===== src/rtl/kv_cell_controller.sv =====
// Key/value cell sequencer: associative lookup, free-cell pick, one cell write per request.
// Response 2 edges after accept (3 for PUT/DEL writes); one request in flight, stalls in RESP until resp_ready.
module kv_cell_controller #(
  parameter int NUM_CELLS   = 8,
  parameter int KEY_WIDTH   = 8,
  parameter int VALUE_WIDTH = 64
) (
  input  logic                               clk,
  input  logic                               rst,
  input  logic                               req_valid,
  output logic                               req_ready,
  input  logic [1:0]                         req_op,
  input  logic [KEY_WIDTH-1:0]               req_key,
  input  logic [VALUE_WIDTH-1:0]             req_value,
  output logic                               resp_valid,
  input  logic                               resp_ready,
  output logic [1:0]                         resp_status,
  output logic [VALUE_WIDTH-1:0]             resp_value,
  output logic [NUM_CELLS-1:0]               cell_write_op,
  output logic [KEY_WIDTH-1:0]               cell_key_in,
  output logic [VALUE_WIDTH-1:0]             cell_value_in,
  input  logic [NUM_CELLS*KEY_WIDTH-1:0]     cell_key_out,
  input  logic [NUM_CELLS*VALUE_WIDTH-1:0]   cell_value_out,
  input  logic [NUM_CELLS-1:0]               cell_used,
  output logic [$clog2(NUM_CELLS+1)-1:0]     occupancy
);

  localparam int IDX_W = (NUM_CELLS > 1) ? $clog2(NUM_CELLS) : 1;
  localparam int OCC_W = $clog2(NUM_CELLS + 1);

  localparam logic [1:0] OP_GET  = 2'b01;
  localparam logic [1:0] OP_PUT  = 2'b10;
  localparam logic [1:0] ST_OK   = 2'd0;
  localparam logic [1:0] ST_MISS = 2'd1;
  localparam logic [1:0] ST_FULL = 2'd2;
  localparam logic [1:0] ST_ERR  = 2'd3;

  typedef enum logic [1:0] {S_IDLE, S_LOOKUP, S_WRITE, S_RESP} state_t;

  typedef struct packed {
    logic [1:0]             op;
    logic [KEY_WIDTH-1:0]   key;
    logic [VALUE_WIDTH-1:0] value;
  } req_t;

  state_t                 state_q, state_d;
  req_t                   req_q;
  logic [IDX_W-1:0]       wr_idx_q;
  logic [KEY_WIDTH-1:0]   wr_key_q;
  logic [VALUE_WIDTH-1:0] wr_value_q;
  logic [1:0]             status_q;
  logic [VALUE_WIDTH-1:0] rvalue_q;

  logic                   hit, free;
  logic [IDX_W-1:0]       hit_idx, free_idx;
  logic [VALUE_WIDTH-1:0] hit_value;
  logic [OCC_W-1:0]       occ_count;

  logic                   dec_write;
  logic [1:0]             dec_status;
  logic [VALUE_WIDTH-1:0] dec_rvalue;
  logic [IDX_W-1:0]       dec_idx;
  logic [KEY_WIDTH-1:0]   dec_key;
  logic [VALUE_WIDTH-1:0] dec_value;

  // Scan from the top down so the lowest matching / free index is the one left standing.
  always_comb begin
    hit       = 1'b0;
    hit_idx   = '0;
    hit_value = '0;
    free      = 1'b0;
    free_idx  = '0;
    for (int i = NUM_CELLS - 1; i >= 0; i--) begin
      if (cell_used[i] && (cell_key_out[i*KEY_WIDTH +: KEY_WIDTH] == req_q.key)) begin
        hit       = 1'b1;
        hit_idx   = IDX_W'(i);
        hit_value = cell_value_out[i*VALUE_WIDTH +: VALUE_WIDTH];
      end
      if (!cell_used[i]) begin
        free     = 1'b1;
        free_idx = IDX_W'(i);
      end
    end
  end

  always_comb begin
    occ_count = '0;
    for (int i = 0; i < NUM_CELLS; i++) begin
      occ_count = occ_count + OCC_W'(cell_used[i]);
    end
  end

  always_comb begin
    dec_write  = 1'b0;
    dec_status = ST_OK;
    dec_rvalue = '0;
    dec_idx    = '0;
    dec_key    = '0;
    dec_value  = '0;
    if (req_q.op == 2'b00 || req_q.key == '0) begin
      dec_status = ST_ERR;
    end else if (req_q.op == OP_GET) begin
      if (hit) dec_rvalue = hit_value;
      else     dec_status = ST_MISS;
    end else if (req_q.op == OP_PUT) begin
      if (hit || free) begin
        dec_write = 1'b1;
        dec_idx   = hit ? hit_idx : free_idx;
        dec_key   = req_q.key;
        dec_value = req_q.value;
      end else begin
        dec_status = ST_FULL;
      end
    end else begin
      // DEL clears the cell by writing the reserved empty key with a zero value.
      if (hit) begin
        dec_write = 1'b1;
        dec_idx   = hit_idx;
      end else begin
        dec_status = ST_MISS;
      end
    end
  end

  always_ff @(posedge clk) begin
    if (rst) state_q <= S_IDLE;
    else     state_q <= state_d;
  end

  always_comb begin
    state_d       = state_q;
    req_ready     = 1'b0;
    resp_valid    = 1'b0;
    cell_write_op = '0;
    cell_key_in   = '0;
    cell_value_in = '0;
    case (state_q)
      S_IDLE: begin
        req_ready = !rst;
        if (req_valid) state_d = S_LOOKUP;
      end
      S_LOOKUP: state_d = dec_write ? S_WRITE : S_RESP;
      S_WRITE: begin
        // Gated by rst so an abandoned write never lands on the reset edge.
        if (!rst) begin
          cell_write_op = NUM_CELLS'(1) << wr_idx_q;
          cell_key_in   = wr_key_q;
          cell_value_in = wr_value_q;
        end
        state_d = S_RESP;
      end
      S_RESP: begin
        resp_valid = !rst;
        if (resp_ready) state_d = S_IDLE;
      end
      default: state_d = S_IDLE;
    endcase
  end

  assign resp_status = status_q;
  assign resp_value  = rvalue_q;

  always_ff @(posedge clk) begin
    if (rst) begin
      req_q      <= '0;
      wr_idx_q   <= '0;
      wr_key_q   <= '0;
      wr_value_q <= '0;
      status_q   <= ST_OK;
      rvalue_q   <= '0;
      occupancy  <= '0;
    end else begin
      occupancy <= occ_count;
      if (state_q == S_IDLE && req_valid) begin
        req_q <= '{op: req_op, key: req_key, value: req_value};
      end
      if (state_q == S_LOOKUP) begin
        status_q   <= dec_status;
        rvalue_q   <= dec_rvalue;
        wr_idx_q   <= dec_idx;
        wr_key_q   <= dec_key;
        wr_value_q <= dec_value;
      end
      if (state_q == S_WRITE) status_q <= ST_OK;
      if (state_q == S_RESP && resp_ready) begin
        status_q <= ST_OK;
        rvalue_q <= '0;
      end
    end
  end

endmodule

===== config.mk =====
export PLATFORM = asap7
export DESIGN_NAME = kv_cell_controller
export DESIGN_NICKNAME = d
export VERILOG_FILES = /design/src/rtl/kv_cell_controller.sv
export SDC_FILE = /design/constraint.sdc
export NUM_CORES = 1
export LEC_CHECK = 0
export BUFFER_PORTS_ARGS = -buffer_cell BUFx2_ASAP7_75t_R
export CORE_MARGIN = 1
export CORE_UTILIZATION = 38
export CORNER = BC
export CTS_CLUSTER_DIAMETER = 10
export DETAILED_ROUTE_END_ITERATION = 8
export GPL_TIMING_DRIVEN = 0
export HOLD_SLACK_MARGIN = 5.0
export PLACE_DENSITY = 0.66
export SYNTH_ARGS = -nofsm -noshare
export SYNTH_HDL_FRONTEND = slang
export SYNTH_SLANG_ARGS = --single-unit

===== constraint.sdc =====
# times in ps, capacitances in fF
create_clock -name clk -period 300 [get_ports clk]
set_input_delay 0 -clock clk [delete_from_list [all_inputs] [get_ports clk]]
set_output_delay 0 -clock clk [all_outputs]
set_load 5 [all_outputs]

# Word level (Yosys, flattened, before mapping)
# Index checks and enable logic that the tools add are counted.
# totals
register_bits	221
in_bits	662
out_inout_bits	152
elab_cells	131
# classes
add_sub_neg	7
eq_ne	15
shifts	1
n_mux	79
n_reduce_logical	19
# op_table
op	n
$mux 64	17
$mux 3	22
$eq 8x8->1	8
$mux 8	8
$mux 1	25
$add 4x1->4	4
$mux 2	6
$logic_and 1x1->1	10
$logic_not 8->1	1
$pmux 2 s4	1
$shl 1x3->8 const A	1
$eq 2x2->1 const B	3
$add 3x1->4	1
$eq 2x1->1 const B	2
$logic_not 2->1	2
$ne 2x2->1 const B	2
$add 2x1->3	1
$reduce_or 3->1	1
$add 1x1->2	1
$logic_or 1x1->1	2
$reduce_and 2->1	1
$reduce_or 2->1	1
$logic_not 1->1	1

# Longest topological paths before layout
# Gate-level depths: netlist (run 1).
# depth
ltp_word	17
depth_mapped	11
mapped_depth_nobuf	9

# Worst setup path after synthesis (run 1)
# Ideal clock, no wire load.
# synth_path
kind	register to register
from	reg req_q[64] in the netlist's numbering
to	reg rvalue_q[58] (netlist: resp_value[58])
setup_time_ps	15.4
arrival_time_ps	265.9
required_ps	284.6
slack_ps	18.7
stages_incl_launch_ff	11
n_path_buf	3
cell_sequence	DFFHQNx1 -> BUFx4f -> XOR2x2 -> OA211x2 -> BUFx3 -> NAND3x1 -> BUFx2 -> AOI21x1 -> OA211x2 -> OAI21x1 -> AO32x1
# synth_via
elab_chain_cells	13
# synth_lines
item	line	rtl
start, declared	47	req_t req_q;
start signal, assigned	175	req_q <= '{op: req_op, key: req_key, value: req_value};
$eq 8x8->1	74	if (cell_used[i] && (cell_key_out[i*KEY_WIDTH +: KEY_WIDTH] == req_q.key)) begin
$logic_and 1x1->1	74	
$mux 64 or $mux 1 (tied branches) (8 in series)	74	
$mux 64	103	if (hit) dec_rvalue = hit_value;
$mux 64	102	end else if (req_q.op == OP_GET) begin
$mux 64 (*)	100	if (req_q.op == 2'b00 || req_q.key == '0) begin
end signal, assigned	179	rvalue_q <= dec_rvalue;
end, declared	52	logic [VALUE_WIDTH-1:0] rvalue_q;
# Mark *: on every way between the ends. The rest lies on a longest branch, timed or not.
# A chain may end at the register's enable or synchronous reset.

# Final worst setup path (run 1)
# layout_path
from	reg req_q[65] in the netlist's numbering
to	reg rvalue_q[26] (netlist: resp_value[26])
# The elaborated chain is that of the path after synthesis.

==> run_results.csv, run 1 <==
group,metric,value,unit
run_status,outcome,"complete, but fails checks",
run_status,violations,"negative hold slack",
routing,drt_iter0_markers,760,
synth,syn_area,257,um2
layout,instances_no_fill,4681,
worst_hold_path,min_path_type,"in -> reg",
synth,synth_top_area_cell,"DFFHQNx1",
cts,worstSkewPairLatency,68,ps
sta,hold_viol_final,61,
sta,fmax,3350,MHz
layout,num-fill-cells,2769,
synth,synth_common_cells,"221 x DFFHQNx1, 194 x BUFx2, 183 x INVx1, 179 x AO21x1, 171 x OA211x2",
routing,via_count,36100,
run,drv_cap,0,
routing,drc_errors,0,
power,p_sw_frac,0.317,
layout,fin_nets,5098,
die,core_area,665,um2
synth,synth_ff_type,"DFFHQNx1",
die,ios,814,
routing,drt-vias-per-instance,7.71,
sta,relSlewSlack,0.771,
global_routing,grt_overflow_total,0,
layout,antenna_cells,0,
power,comb_power_share,0.363,
synth,synthTopCellsByArea,"DFFHQNx1 25%, OA211x2 7.8%, AOI21x1 6.2%",
synth,synth_area_per_cell,0.120,um2
setup_path,cp-start-kind,"flop",
power,power_frac_seq,0.332,
placement,pre_cts_ws,-53.2,ps
die,initial_utilization,0.386,
cts,cts_sinks,221,
die,die_h,28.0,um
cts,clk_pin_slew,17,ps
power,power.share.clock,0.305,
sta,maxSlewViolCount,0,
routing,final_antenna_net_count,0,
synth,syn_inst,2140,
routing,drtPass1Iterations,8,
synth,synth-async-reset-ratio,0,
layout,seqCellArea,64.5,um2
placement,dpl.hpwl,9650,um
cts,cts_tree,"built",
placement,port_buffers,812,
placement,place_inst,3190,
routing,wl_per_cell,3.05,um
cts,cts_htree_levels,1,
global_routing,grt_pass1_wl,17200,um
synth,synthMostInstantiatedCell,"DFFHQNx1",
global_routing,grt_max_degree,24,
setup_path,timing_worst_setup_path_type,"reg -> reg",
die,fp.dieArea,783,um2
cts,cts_buffers,17,
cts,clockRootBuffer,"BUFx8",
synth,ys_ff_latch,221,
sta,skew,6.41,ps
sta,min_period,299,ps
setup_path,endpoint_kind,"flop",
layout,drive_above_1_share,0.666,
global_routing,grt_pass1_vias,27600,
setup_path,worst_ep_required_time,353,ps
sta,timing.hold.ws,-13.0,ps
setup_path,path_max_fanout,10,
global_routing,grt_util_all_layers,0.179,
power,cellInternalPower,2.48,mW
sta,worst_pin_slew,73.2,ps
setup_path,cp.arrival,352,ps
routing,wl,14300,um
power,power.leakage,305,nW
layout,area_growth_syn_to_layout,72.0,%
placement,gp_congestion,0.659,
synth,netlist.area_leader.share,0.251,
cts,clockBufferDepth,3,
layout,multi_input_area,168,um2
power,peakVddDrop,5.11,mV
power,p_switching,1.15,mW
power,power.density,8220,nW/um2
die,die_w,28.0,um
synth,yosysWarningCount,1,
synth,synth_nets,2806,
sta,period_share,0.995,
die,rows,95,
sta,layout_setup_ws,1.39,ps
synth,synth_cell_types,40,
synth,yosysSeqAreaShare,0.251,
sta,setup_viol,0,
-- worst max-delay path, cell delays in order, from the launching register on --
cell and delay (ps):
DFFHQNx1 41, BUFx6f 20, BUFx3 16, OA22x2 19, AND5x1 21, AND3x1 15
BUFx2 23, BUFx3 28, OA33x2 27, OA211x2 25, OA211x2 24, OAI22x1 12
-- cell type report --
cell class              instances  share of cell area
clock inverters                 8             0.00419
inverters                     183              0.0181
flip-flops and latches        221               0.146
well taps                     238              0.0157
plain buffers                 228              0.0452
clock buffers                  22              0.0132
multi-input cells            1506               0.380
repair buffers               2275               0.378
-- sequential cells by signal, indices dropped and copies added, names as in the netlist --
name         count
resp_status      2
wr_idx_q         3
wr_key_q         8
state_q          2
req_q           74
occupancy        4
wr_value_q      64
resp_value      64
-- per-stage QoR --
step,hold WS [ps],total power [mW],TNS (ps),utilization,instance area [um2]
after floorplan,11.1,1.75,0,-,257
after global placement,22.5,2.06,-3771,0.486,323
after detailed placement,22.6,2.07,-3207,0.486,323
after CTS,-40.0,3.36,0,0.575,382
after global routing,-14.0,3.68,-7.01,0.664,441
final,-13.0,3.63,0,0.664,441
-- final timing paths --
kind	start	end	slack (ps)	cells past startpoint
hold reg to reg	resp_value[35]$_SDFFE_PP0P_	resp_value[35]$_SDFFE_PP0P_	36	1
setup / recovery	req_q[65]$_SDFFE_PP0P_	resp_value[26]$_SDFFE_PP0P_	1	11
hold / removal	cell_value_out[16]	resp_value[16]$_SDFFE_PP0P_	-13	6
setup reg to reg	req_q[65]$_SDFFE_PP0P_	resp_value[26]$_SDFFE_PP0P_	1	11
-- metal layers --
metal  global-route usage  wire (um)
M7               0.000496         33
M6              0.0000785         24
M5                 0.0685       1200
M4                 0.0805       2390
M3                  0.364       6710
M2                  0.359       3940
-- layout by cell type (no fill, tap or decap), drive strengths merged --
cell type  synthesis  final
OA22               4      4
AO21             179    179
AND5               8      8
OR5                8      8
AND4              89     89
AO32              29     29
OAI22             25     25
OA21              32     32
AOI22              2      2
AO222              1      1
AOI21            137    137
MAJ                2      2
AND3              83     83
OR3               11     11
AO221              6      6
OR2               46     46
CKINVDC            0      3
OA211            171    171
XNOR2             17     17
OR4               77     77
AND2              30     30
AOI211            40     40
NOR2              83     83
FA                 4      4
NAND2            169    169
AO211             24     24
INV              183    188
OAI21            130    130
NAND3             10     10
BUF              230   2525
OA33              45     45
XOR2              39     39
NOR3               5      5
DFFHQN           221    221
-- power groups by stage --
stage                     clock network, mW  logic (mW)  registers, mW
final                                  1.11        1.32           1.21
after global routing                   1.14        1.34           1.21
after CTS                              1.10        1.05           1.21
after detailed placement                  0       0.828           1.24
after global placement                    0       0.821           1.24
after floorplan                           0       0.513           1.24
-- cell families after synthesis --
family	after synthesis	share of synthesized area
xor+xnor	56	0.0350
fa+ha+maj	6	0.00420
flops	221	0.251
simple gates	619	0.227
compound gates	825	0.382
buf+inv	413	0.100
-- repair_timing --
item / 4_1_cts / 5_1_grt
setup endpoints to repair: 136 / 118
pin swaps: 8 / 8
gates resized for setup: 73 / 45
cloned: 0 / 2
hold buffers: 649 / 781
endpoints found under the hold margin: 156 / 81
setup buffers: 21 / 10
Power figures use the tool's default switching activity.
==> run 2: changes to the inputs <==
- GPL_TIMING_DRIVEN: 0 -> default
==> run_results.csv, run 2 (synthesized netlist as in run 1, its figures left out) <==
group,metric,value,unit
layout,largest-register,"req_q",
sta,min_period,331,ps
layout,area_growth_syn_to_layout,70.9,%
sta,fmax,3020,MHz
die,initial_utilization,0.386,
cts,cts_buffers,19,
global_routing,top_usage_layer,"M2",
cts,clockBufferDepth,3,
die,core_area,665,um2
placement,dpl.hpwl,8760,um
run_status,outcome,"complete, but fails checks",
global_routing,use_m3,0.340,
die,die_w,28.0,um
sta,finalSetupTns,-973,ps
setup_path,ff2ff_path_depth,12,
cts,cts_tree,"built",
global_routing,grt_util_all_layers,0.170,
setup_path,rr_endpoint,"resp_value[20]$_SDFFE_PP0P_",
setup_path,endpoint_kind,"flop",
power,peakVddDrop,4.94,mV
cts,worstSkewPairLatency,67,ps
global_routing,grt_overflow_total,0,
setup_path,timing_worst_setup_path_type,"reg -> reg",
setup_path,slowest_stage,"DFFHQNx1",
setup_path,cp.arrival,394,ps
placement,port_buffers,813,
global_routing,grt_pass1_vias,27600,
sta,hold_viol_final,55,
routing,wl,13900,um
routing,wl_per_cell,3.03,um
setup_path,cp-start-kind,"flop",
power,power_frac_seq,0.330,
die,die_h,28.0,um
worst_hold_path,min_path_type,"in -> reg",
cts,clk_pin_slew,14,ps
run_status,violations,"negative hold slack, negative setup slack",
setup_path,worstSetupEndpoint,"resp_value[20]$_SDFFE_PP0P_",
layout,drive_above_1_share,0.659,
setup_path,cpMostUsedCell,"BUFx6f",
routing,via_count,35700,
global_routing,m4_usage,0.0820,
sta,setup_viol,51,
layout,final_common_cell,"BUFx2",
sta,worst_pin_slew,211,ps
die,ios,814,
die,rows,95,
global_routing,grt_pass1_wl,16700,um
layout,num-fill-cells,2575,
global_routing,grt_max_degree,75,
power,power.density,8340,nW/um2
sta,layout_setup_ws,-31.2,ps
sta,timing.hold.ws,-9.26,ps
power,p_switching,1.17,mW
routing,drc_errors,0,
sta,rsz0062_at_grt,"yes",
sta,relSlewSlack,0.339,
layout,seqCellArea,64.5,um2
power,p_sw_frac,0.320,
sta,period_share,1.10,
routing,drt-vias-per-instance,7.80,
layout,antenna_cells,0,
layout,fin_nets,4989,
setup_path,worst_ep_required_time,363,ps
cts,clockRootBuffer,"BUFx8",
placement,gp_congestion,0.650,
layout,largest_register_ffs,74,
run,drv_cap,0,
sta,skew,6.91,ps
setup_path,reg2reg_from,"req_q[71]$_SDFFE_PP0P_",
setup_path,path_max_fanout,45,
routing,final_antenna_net_count,0,
power,power.share.clock,0.327,
power,power.leakage,313,nW
layout,multi_input_area,167,um2
cts,cts_sinks,221,
global_routing,globalRoutem2Util,0.345,
sta,maxSlewViolCount,0,
power,cellInternalPower,2.49,mW
setup_path,reg2reg_slack,-31,ps
die,fp.dieArea,783,um2
power,power,3.66,mW
setup_path,slowest_delay,41,ps
setup_path,worstSetupStartpoint,"req_q[71]$_SDFFE_PP0P_",
routing,drt_iter0_markers,906,
cts,cts_htree_levels,1,
layout,fin_util,0.660,
routing,drtPass1Iterations,5,
setup_path,worstPathCellList,"BUFx6f > BUFx6f > XOR2x2 > AND4x2 > NAND3x2 > BUFx10 > BUFx3 > AND3x1 > BUFx2 > AOI211x1 > OAI21x1 > AO32x1",
power,comb_power_share,0.342,
layout,final_cell_mix,"2205 x BUFx2, 218 x DFFHQNx1, 182 x INVx1, 178 x AO21x1, 171 x OA211x2",
[run 2: changes by cell type in the layout (fill, tap and decap cells not counted), moves of 6 or more]
cell,delta
BUFx2,-191
BUFx3,+54
BUFx6f,+18
BUFx12f,+11
BUFx4f,-6
[run 2: cell type report]
| class | count | share of cell area |
|---|---|---|
| Multi-Input combinational cell | 1506 | 0.382 |
| Sequential cell | 221 | 0.147 |
| Timing Repair Buffer | 2392 | 0.416 |
| Tap cell | 238 | 0.0158 |
| Clock buffer | 23 | 0.0141 |
| Inverter | 183 | 0.0183 |
| Clock inverter | 10 | 0.00698 |
[run 2: how the worst min path moves through the flow]
| stage | cells after the start | startpoint | endpoint |
|---|---|---|---|
| 4_1_cts | 4 | cell_value_out[22] | resp_value[22]$_SDFFE_PP0P_ |
| 2_1_floorplan | 1 | req_value[0] | req_q[0]$_SDFFE_PP0P_ |
| 6_report | 6 | cell_value_out[499] | resp_value[51]$_SDFFE_PP0P_ |
| 5_1_grt | 6 | cell_value_out[499] | resp_value[51]$_SDFFE_PP0P_ |
| 3_3_place_gp | 2 | req_value[51] | req_q[51]$_SDFFE_PP0P_ |
| 3_5_place_dp | 2 | req_value[25] | req_q[25]$_SDFFE_PP0P_ |
[run 2: timing repair]
item | 4_1_cts | 5_1_grt
setup buffers | 3 | 39
endpoints found under the setup margin | 13 | 130
gates resized for setup | 0 | 52
endpoints found under the hold margin | 221 | 130
hold buffers | 629 | 764
pin swaps | 0 | 60
gates cloned | 0 | 3
[run 2: critical path, delay by kind of cell (launching register included)]
kind                      cells  cell delay (ps)
AOI/OAI and AO/OA             3               49
xor gates and xnor gates      1               24
and+or+nand+nor               3               66
DFF                           1               41
buffers and inverters         5              108
[run 2: stage by stage]
stage                     instances  setup WS, ps  cell area [um2]
after floorplan                2140          18.7              257
after global placement         3106          2.93              322
after detailed placement       3106         0.309              322
after CTS                      3771        -0.963              377
after global routing           4573         -28.3              439
final                          4573         -31.2              439
[run 2: power by group through the flow]
stage / registers, mW / logic [mW] / clock network (mW)
floorplan: 1.24 / 0.513 / 0
global placement: 1.24 / 0.810 / 0
detailed placement: 1.24 / 0.813 / 0
CTS: 1.21 / 0.996 / 1.21
global route: 1.21 / 1.28 / 1.24
finish: 1.21 / 1.25 / 1.20
[run 2: metal layers]
layer,vias to the layer above,wire length [um]
M7,-,22
M6,6,28
M5,48,1110
M4,1034,2560
M3,4825,6440
M2,17600,3690
M1,12200,-
